File: config.mk
export PLATFORM = asap7
export DESIGN_NAME = alu_arbiter
export DESIGN_NICKNAME = d
export VERILOG_FILES = /design/src/rtl/alu_arbiter.sv
export SDC_FILE = /design/constraint.sdc
export NUM_CORES = 1
export LEC_CHECK = 0
export BUFFER_PORTS_ARGS = -buffer_cell BUFx4_ASAP7_75t_R
export CORE_ASPECT_RATIO = 0.8
export CORE_MARGIN = 1.2
export CORE_UTILIZATION = 45
export CORNER = TC
export CTS_CLUSTER_SIZE = 30
export DETAILED_ROUTE_END_ITERATION = 16
export PLACE_DENSITY = 0.95
export SLEW_MARGIN = 20
export SYNTH_ARGS = -nofsm -noshare
export SYNTH_HDL_FRONTEND = slang
export SYNTH_SLANG_ARGS = --single-unit
File: constraint.sdc
# times in ps, capacitances in fF
create_clock -name clk -period 520 [get_ports clk]
set_clock_uncertainty 20 [all_clocks]
set_input_delay 0 -clock clk [delete_from_list [all_inputs] [get_ports clk]]
set_output_delay 0 -clock clk [all_outputs]
set_load 2 [all_outputs]
File: src/rtl/alu_arbiter.sv
// rtl/alu_arbiter.sv - round-robin sharing of one ALU between two valid/ready requesters
module alu_arbiter #(
  parameter int WIDTH = 32
) (
  input  logic             clk,
  input  logic             reset_n,
  input  logic [1:0]       reqValid,
  output logic [1:0]       reqReady,
  input  logic [WIDTH-1:0] reqA0,
  input  logic [WIDTH-1:0] reqB0,
  input  logic [WIDTH-1:0] reqA1,
  input  logic [WIDTH-1:0] reqB1,
  input  logic [3:0]       reqOp0,
  input  logic [3:0]       reqOp1,
  output logic [1:0]       rspValid,
  input  logic [1:0]       rspReady,
  output logic [WIDTH-1:0] rspData0,
  output logic [WIDTH-1:0] rspData1,
  output logic             rspZero0,
  output logic             rspZero1,
  output logic [WIDTH-1:0] aluA,
  output logic [WIDTH-1:0] aluB,
  output logic [3:0]       aluOpCode,
  input  logic [WIDTH-1:0] aluOut,
  input  logic             aluZero
);

  logic [1:0] eligible;
  logic [1:0] grant;
  logic       lastGrant;

  // A requester may issue when its response slot is empty or being drained this cycle;
  // ties go to the requester that was not granted most recently. No grant while in reset.
  always_comb begin
    eligible = reqValid & (~rspValid | rspReady);
    grant    = 2'b00;
    if (reset_n) begin
      if (eligible == 2'b11) begin
        grant = lastGrant ? 2'b01 : 2'b10;
      end else begin
        grant = eligible;
      end
    end
  end

  assign reqReady = grant;

  // Steer the granted requester onto the shared ALU; idle the ALU inputs otherwise.
  always_comb begin
    aluA      = '0;
    aluB      = '0;
    aluOpCode = 4'b0000;
    if (grant[0]) begin
      aluA      = reqA0;
      aluB      = reqB0;
      aluOpCode = reqOp0;
    end else if (grant[1]) begin
      aluA      = reqA1;
      aluB      = reqB1;
      aluOpCode = reqOp1;
    end
  end

  // Capture the ALU result into the granted slot; a new grant takes priority over a drain.
  always_ff @(posedge clk or negedge reset_n) begin
    if (!reset_n) begin
      rspValid  <= 2'b00;
      rspData0  <= '0;
      rspData1  <= '0;
      rspZero0  <= 1'b0;
      rspZero1  <= 1'b0;
      lastGrant <= 1'b1;
    end else begin
      if (grant[0]) begin
        rspData0    <= aluOut;
        rspZero0    <= aluZero;
        rspValid[0] <= 1'b1;
        lastGrant   <= 1'b0;
      end else if (rspValid[0] && rspReady[0]) begin
        rspValid[0] <= 1'b0;
      end
      if (grant[1]) begin
        rspData1    <= aluOut;
        rspZero1    <= aluZero;
        rspValid[1] <= 1'b1;
        lastGrant   <= 1'b1;
      end else if (rspValid[1] && rspReady[1]) begin
        rspValid[1] <= 1'b0;
      end
    end
  end

endmodule

==> results of run 1 <==
-- routing by layer --
layer | up-vias | share of wire, % | wire length [um] | GRT usage (%)
M4 | 207 | 17 | 419 | 5.863
M3 | 933 | 46 | 1115 | 31.02
M6 | 4 | 0 | 0 | 0
M5 | 4 | 9.1 | 222 | 7.522
M1 | 2290 | - | - | -
M2 | 3364 | 28 | 677 | 31.20
M7 | - | 0.16 | 4 | 0.2244
-- cell usage in the layout, fill, tap and decap left out, drive strengths merged --
| cell type | instances |
|---|---|
| BUF | 412 |
| INV | 76 |
| DFFASRHQN | 69 |
| TIEHI | 69 |
| AO32 | 68 |
| OA211 | 35 |
| OA21 | 34 |
| AO21 | 34 |
| OR4 | 33 |
| OAI21 | 4 |
| NOR3 | 1 |
| NAND2 | 1 |
| NOR2 | 1 |
-- worst min path at each step --
stage / endpoint / slack (ps)
floorplan: lastGrant / -47
global placement: rspValid[1] / -15
detailed placement: rspValid[1] / -14
CTS: rspData0[15] / 0.8
global route: rspData0[23] / 0.7
finish: rspData0[23] / 0.9
-- critical path: stages, from the launching register on --
cell         delay (ps)
DFFASRHQNx1          75
OA211x2              79
OAI21x1              35
INVx3                56
AO32x1               52
BUFx4                28
-- registers in the layout, indices dropped and copies added (netlist names) --
signal	cells
rspData0	32
rspData1	32
rspZero0	1
rspZero1	1
lastGrant	1
rspValid	2
-- final cells by class --
class | count | area share [%]
clock buffers | 11 | 1.332
clock inverters | 5 | 0.5239
inverters | 71 | 3.233
multi-input cells | 211 | 23.36
flip-flops and latches | 69 | 26.85
well taps | 72 | 2.155
tie cells | 69 | 3.098
repair buffers | 401 | 39.44
-- power breakdown --
part           total (mW)  internal, mW  switching [mW]
clock network       0.116        0.0513          0.0647
logic               0.295         0.161           0.134
registers           0.200         0.187          0.0125
-- through the flow --
stage	cells	area [sq um]	hold WS [ps]	utilization [%]
after global routing	909	97.41	0.6781	80.69
after detailed placement	810	89.55	-14.02	74.18
after CTS	906	97.19	0.7641	80.51
final	909	97.41	0.8704	80.69
after global placement	810	89.55	-14.64	74.18
after floorplan	468	58.95	-46.67	-
-- logic make-up (layout without fill, tap and decap cells) --
family                 Yosys count  count (layout)  synth area share [%]
other                            1              69               0.07815
flip-flops                      69              69                 46.73
buffers and inverters          119             488                 12.53
AO/OA/AOI/OAI                  175             175                 33.81
AND/OR/NAND/NOR                 36              36                 6.851
==> reports/results.ini, run 1 <==
[die]
core_sq_um = 120.7
start_util_pct = 46.37
io_pins = 313
die_area_sq_um = 184.0
die_h_um = 12.38
die_w_um = 14.87
placementRows = 36

[timing]
final.setup.tns_ps = 0
period_share_pct = 84.46
setup_violations = 0
period_minus_slack_ps = 439.2
worst_slew_margin_rel_pct = 40.51
rsz0062_at_grt = false
drv_slew = 0
fmax_mhz = 2277
setup_ws_ps = 80.83
tightest_slew_ps = 190.4
finalHoldViolCount = 0

[synth]
synthCells = 400
synth_area_sq_um = 55.97
ys_seq_area_share_pct = 46.73
netlist_top_cells_count = 69 x DFFASRHQNx1, 69 x INVx1, 68 x AO32x1, 43 x BUFx2, 35 x OA211x2
yosysWarnings = 1
ys_top_cells_by_area = DFFASRHQNx1 47%, AO32x1 14%, OA211x2 7.3%
synth_top_area_share_pct = 46.73
synth_area_per_cell_sq_um = 0.1399
yosys_most_used_dff = DFFASRHQNx1
synth_seq_cells = 69
synth_largest_area_cell = DFFASRHQNx1
synthArstFlopShare_pct = 100.0
ys_types = 18

[clock_tree]
clk_path_buf_depth = 2
cts-root-buf = BUFx4
cts.sinks = 69
clkSlewWorstSetupHoldPaths_ps = 26
cts_made_buffers = 9
postCtsResizedCells = 0
cts_hold_buf = 80
tritoncts = done
clkLatencyLatePin_ps = 64
cts_max_level = 3
cts_setup_buffers = 0

[grt]
overflow = 0
grt_pass1_vias = 6225
grt_max_degree = 70
track_usage_pct = 15.39
grt_pass1_wl_um = 3568

[placed_design]
gp_congestion = 0.6502
place_ws_ps = 176.3
port_buffers = 312
dpl.hpwl_um = 1737

[flow_run]
drv_cap = 0

[routing]
drc_errors = 0
antenna_left = 0
vias = 6802
drt_iter0_drc = 188
drt_wl_total_um = 2440
routed_via_density = 7.483
routedWlPerCell_um = 2.684
dr.pass1.iters = 6

[cells_and_area]
syn2layout_area_growth_pct = 74.03
layout.nets = 1007
layout-drive-gt1-share_pct = 58.42
multi_input_area_sq_um = 22.76
seq_area_sq_um = 26.16
nFillCells = 471
antenna_cells = 0

[min_path]
min_path_type = input pin to flip-flop
min_from = aluOut[23]
holdPathStages = 5

[setup_path]
ff2ff_setup_slack_ps = 159
worstPathArrival_ps = 419
r2r_start = rspValid[1]
endpoint_kind = output port
crit_path_start_kind = flip-flop
cp-startpoint = rspValid[1]
cp_max_fo = 69
critical_path_class = flip-flop to output port
rr_worst_depth = 4
endpoint = aluA[28]
cp_data_required_time_ps = 500
timing.rr.end = rspValid[0]

[power]
p_leak_nw = 83.78
peakVddDrop_uv = 2259
p_per_area_mw_per_mm2 = 6265
power_mw = 0.6102

[status]
status = finished clean

(Power assumes the default switching activity.)
==> inputs of run 2 (changes only) <==
Settings changed: CORE_UTILIZATION 45 to 43, PLACE_DENSITY 0.95 to 0.92.
Clock period 520 ps to 435 ps, I/O delays scaled along.
==> reports/results.ini, run 2 (synthesis gave the netlist of run 1 again) <==
[cells_and_area]
nFillCells = 525  ; was 471
stdcell_count = 909  ; unchanged
layout-drive-gt1-share_pct = 58.32  ; was 58.42%
syn2layout_area_growth_pct = 74.08  ; was 74.03%
antenna_cells = 0  ; unchanged
final_area_sq_um = 97.44  ; was 97.41 sq um
layout.nets = 1006  ; was 1007
top_regs = rspData0 (32), rspData1 (32), rspValid (2)  ; unchanged
final_cell_mix = 321 x BUFx4, 81 x BUFx2, 69 x INVx1, 69 x DFFASRHQNx1, 69 x TIEHIx1  ; was 321 x BUFx4, 83 x BUFx2, 69 x INVx1, 69 x DFFASRHQNx1, 69 x TIEHIx1
layout_commonest_cell = BUFx4  ; unchanged
utilization_pct = 76.86  ; was 80.69%

[timing]
fmax_mhz = 2382
period_share_pct = 96.51
worst_slew_margin_rel_pct = 51.45  ; was 40.51%
setup_violations = 0  ; unchanged
hold_ws_ps = 2.755  ; was 0.8704 ps
finalHoldViolCount = 0  ; unchanged
rsz0062_at_grt = false  ; unchanged
period_minus_slack_ps = 419.8
drv_slew = 0  ; unchanged
tightest_slew_ps = 155.4  ; was 190.4 ps
setup_ws_ps = 15.20  ; was 80.83 ps
final.setup.tns_ps = 0  ; unchanged

[power]
peakVddDrop_uv = 2446  ; was 2259 uV
p_leak_nw = 83.88  ; was 83.78 nW
p_per_area_mw_per_mm2 = 7474  ; was 6265 mW/mm^2
power_mw = 0.7282  ; was 0.6102 mW

[setup_path]
slowest_stage = OA211x2  ; unchanged
crit_path_start_kind = flip-flop  ; unchanged
worstPathArrival_ps = 400  ; was 419 ps
path_cells = OA211x2 -> OAI21x1 -> INVx4 -> AO32x1 -> BUFx4  ; was OA211x2 -> OAI21x1 -> INVx3 -> AO32x1 -> BUFx4
cp_max_fo = 69  ; unchanged
critical_path_class = flip-flop to output port  ; unchanged
cpPeakStageDelay_ps = 77  ; was 79 ps
endpoint_kind = output port  ; unchanged
cp_data_required_time_ps = 415  ; was 500 ps
r2r_start = rspValid[1]  ; unchanged
cp-startpoint = rspValid[1]  ; unchanged

[grt]
track_usage_pct = 14.89  ; was 15.39%
grt_max_degree = 70  ; unchanged
grt_pass1_wl_um = 3552  ; was 3568 um
grt_pass1_vias = 6258  ; was 6225
overflow = 0  ; unchanged

[min_path]
min_from = aluOut[13]  ; was aluOut[23]
min_path_type = input pin to flip-flop  ; unchanged

[clock_tree]
cts_max_level = 3  ; unchanged
clk_path_buf_depth = 2  ; unchanged
clkSlewWorstSetupHoldPaths_ps = 22  ; was 26 ps
clkLatencyLatePin_ps = 62  ; was 64 ps
tritoncts = done  ; unchanged
cts_made_buffers = 9  ; unchanged
cts.sinks = 69  ; unchanged
cts-root-buf = BUFx4  ; unchanged
cts_setup_buffers = 0  ; unchanged

[routing]
vias = 6742  ; was 6802
routedWlPerCell_um = 2.677  ; was 2.684 um
wl_m3_um = 1106  ; was 1115 um
m4_length_um = 446  ; was 419 um
drc_errors = 0  ; unchanged
dr.pass1.iters = 4  ; was 6
antenna_left = 0  ; unchanged
drt_iter0_drc = 293  ; was 188
routed_via_density = 7.417  ; was 7.483
wl_m2_um = 648  ; was 677 um
drt_wl_total_um = 2433  ; was 2440 um

[die]
core_sq_um = 126.8  ; was 120.7 sq um
die_h_um = 12.60  ; was 12.38 um
io_pins = 313  ; unchanged
start_util_pct = 44.15  ; was 46.37%
placementRows = 37  ; was 36
die_w_um = 15.16  ; was 14.87 um
die_area_sq_um = 191.0  ; was 184.0 sq um

[placed_design]
place_area_sq_um = 89.87  ; was 89.55 sq um
dpl.hpwl_um = 1772  ; was 1737 um
port_buffers = 312  ; unchanged
place_inst = 815  ; was 810
place_ws_ps = 88.59  ; was 176.3 ps
gp_congestion = 0.6125  ; was 0.6502

[flow_run]
drv_cap = 0  ; unchanged

[status]
status = finished clean  ; unchanged

run 2: cell type report:
class | count | area, sq um | share of cell area (%)
repair buffers | 400 | 38.39 | 39.40
tie cells | 69 | 3.018 | 3.097
inverters | 71 | 3.164 | 3.247
clock buffers | 15 | 1.793 | 1.840
well taps | 74 | 2.158 | 2.215
multi-input cells | 211 | 22.76 | 23.36
flip-flops and latches | 69 | 26.16 | 26.84
run 2: final timing paths:
path | to | slack, ps | cells past startpoint
min reg2reg | rspData1[30] | 50 | 2
max in group asynchronous | lastGrant | 318 | 5
max reg2reg | rspData1[19] | 109 | 4
max | aluA[21] | 15 | 5
min in group asynchronous | rspData1[14] | 5 | 5
min | rspData0[13] | 3 | 5
run 2: layer usage:
metal  vias up  track usage (%)  part of all wire (%)
M4         194            7.447                    18
M7           -           0.2083                  0.12
M2        3405            29.21                    27
M5           2            8.546                   9.3
M6           2                0                     0
M1        2287                -                     -
M3         852            28.46                    45
run 2: report_power, final:
group,switching [mW],internal (mW)
clock network,0.0628,0.0740
logic,0.159,0.193
registers,0.0159,0.224
run 2: critical path: cells and delay by family, from the launching register on:
family,cells,cell delay (ps)
flip-flops,1,75
AO/OA/AOI/OAI,3,164
buffers and inverters,2,75
run 2: what timing repair did:
action                                  CTS  global route
hold buffers                             79             0
endpoints found under the setup margin    0            23
hold endpoints to repair                113             0
resized for setup                         0             1
==> inputs of run 3 (changes only) <==
Settings changed: CORE_UTILIZATION 43 to 39, PLACE_DENSITY 0.92 to 0.88.
Clock period 435 ps to 360 ps, I/O delays scaled along.
==> reports/results.ini, run 3 (synthesis gave the netlist of run 1 again) <==
[grt]
grt_pass1_vias = 6154  ; was 6258
grt_pass1_wl_um = 3502  ; was 3552 um
track_usage_pct = 13.41  ; was 14.89%
overflow = 0  ; unchanged
grt_max_degree = 70  ; unchanged

[routing]
drt_wl_total_um = 2397  ; was 2433 um
routedWlPerCell_um = 2.603  ; was 2.677 um
dr.pass1.iters = 4  ; unchanged
routed_via_density = 7.231  ; was 7.417
antenna_left = 0  ; unchanged
drc_errors = 0  ; unchanged
drt_iter0_drc = 287  ; was 293
vias = 6660  ; was 6742

[clock_tree]
cts-root-buf = BUFx4  ; unchanged
clkSlewWorstSetupHoldPaths_ps = 23  ; was 22 ps
clkLatencyLatePin_ps = 63  ; was 62 ps
cts_max_level = 3  ; unchanged
cts_made_buffers = 9  ; unchanged
clk_path_buf_depth = 2  ; unchanged
cts.sinks = 69  ; unchanged
tritoncts = done  ; unchanged

[timing]
fmax_mhz = 2852
tightest_slew_ps = 173.1  ; was 155.4 ps
setup_violations = 0  ; unchanged
finalHoldViolCount = 0  ; unchanged
period_minus_slack_ps = 350.6
final.setup.tns_ps = 0  ; unchanged
worst_slew_margin_rel_pct = 45.91  ; was 51.45%
rsz0062_at_grt = false  ; unchanged
drv_slew = 0  ; unchanged
period_share_pct = 97.40

[cells_and_area]
final_cell_mix = 321 x BUFx4, 80 x BUFx2, 69 x INVx1, 69 x DFFASRHQNx1, 69 x TIEHIx1  ; was 321 x BUFx4, 81 x BUFx2, 69 x INVx1, 69 x DFFASRHQNx1, 69 x TIEHIx1
utilization_pct = 70.31  ; was 76.86%
top_regs = rspData0 (32), rspData1 (32), rspValid (2)  ; unchanged
layout-drive-gt1-share_pct = 58.60  ; was 58.32%
layout_commonest_cell = BUFx4  ; unchanged
antenna_cells = 0  ; unchanged
layout.nets = 1014  ; was 1006
syn2layout_area_growth_pct = 76.42  ; was 74.08%

[die]
core_sq_um = 140.4  ; was 126.8 sq um
die_area_sq_um = 207.1  ; was 191.0 sq um
start_util_pct = 39.85  ; was 44.15%
placementRows = 39  ; was 37
io_pins = 313  ; unchanged
die_h_um = 13.12  ; was 12.60 um
die_w_um = 15.79  ; was 15.16 um

[placed_design]
dpl.hpwl_um = 1785  ; was 1772 um
gp_congestion = 0.5926  ; was 0.6125
port_buffers = 312  ; unchanged

[setup_path]
worstPathArrival_ps = 331  ; was 400 ps
cp_data_required_time_ps = 340  ; was 415 ps
endpoint_kind = output port  ; unchanged
crit_path_start_kind = flip-flop  ; unchanged
cp_max_fo = 69  ; unchanged
critical_path_class = flip-flop to output port  ; unchanged

[flow_run]
drv_cap = 0  ; unchanged

[power]
peakVddDrop_uv = 3439  ; was 2446 uV
p_leak_nw = 85.67  ; was 83.88 nW
p_per_area_mw_per_mm2 = 9102  ; was 7474 mW/mm^2

[min_path]
min_path_type = input pin to flip-flop  ; unchanged

[status]
status = finished clean  ; unchanged

run 3: layout make-up:
type,instances,area (sq um)
clock buffer,14,1.910
clock inverter,1,0.08748
fill,641,41.70
inverter,71,3.164
multi-input combinational,212,22.92
sequential,69,26.16
tap,78,2.274
tie,69,3.018
timing repair buffer,407,39.22
run 3: repair_timing:
| action | in CTS | in global routing |
|---|---|---|
| hold endpoints to repair | 137 | 0 |
| gates cloned | 0 | 1 |
| endpoints found under the setup margin | 59 | 69 |
| setup buffers | 0 | 2 |
| resized for setup | 2 | 6 |
| hold buffers | 80 | 0 |
| pin swaps | 1 | 1 |
run 3: critical path, cell delays in order (launching register included):
cell and delay (ps):
DFFASRHQNx1 67, OAI21x1 33, NOR2x1 18, BUFx4f 49
AO32x1 51, BUFx4 30
run 3: layer usage:
layer | track usage, % | part of all wire (%) | wire, um | up-vias
M6 | 0 | 0 | 0 | 0
M2 | 27.93 | 30 | 713 | 3391
M5 | 7.093 | 8.4 | 201 | 0
M7 | 0 | 0 | 0 | -
M4 | 6.571 | 17 | 411 | 196
M1 | - | - | - | 2305
M3 | 24.88 | 45 | 1071 | 768
run 3: report_power, final:
group | internal [mW] | total, mW | switching [mW]
Sequential | 0.271 | 0.288 | 0.0174
Clock | 0.102 | 0.182 | 0.0805
Combinational | 0.236 | 0.429 | 0.192
Total | 0.609 | 0.899 | 0.290
run 3: worst paths after layout:
kind / from / endpoint / slack [ps] / cells after the start
worst max-delay path: rspValid[0] / aluB[23] / 9 / 5
worst min register to register: rspData1[14] / rspData1[14] / 50 / 2
max in group asynchronous: reset_n / lastGrant / 257 / 6
worst min-delay path: aluOut[0] / rspData0[0] / 2 / 5
min in group asynchronous: reset_n / rspData1[5] / 10 / 5
worst max register to register: rspValid[0] / rspData0[23] / 67 / 4
run 3: stage by stage:
| stage | hold slack (ps) | std cells | total power [mW] | setup slack, ps | instance area, sq um |
|---|---|---|---|---|---|
| global placement | -9.900 | 823 | 0.6964 | 67.70 | 90.45 |
| CTS | 0.5344 | 918 | 0.8942 | 0.04519 | 98.33 |
| finish | 1.775 | 921 | 0.8989 | 9.352 | 98.75 |
| detailed placement | -8.984 | 823 | 0.6999 | 65.47 | 90.45 |
| floorplan | -46.67 | 468 | 0.4996 | 97.33 | 58.95 |
| global route | 0.7122 | 921 | 0.9258 | 2.261 | 98.75 |
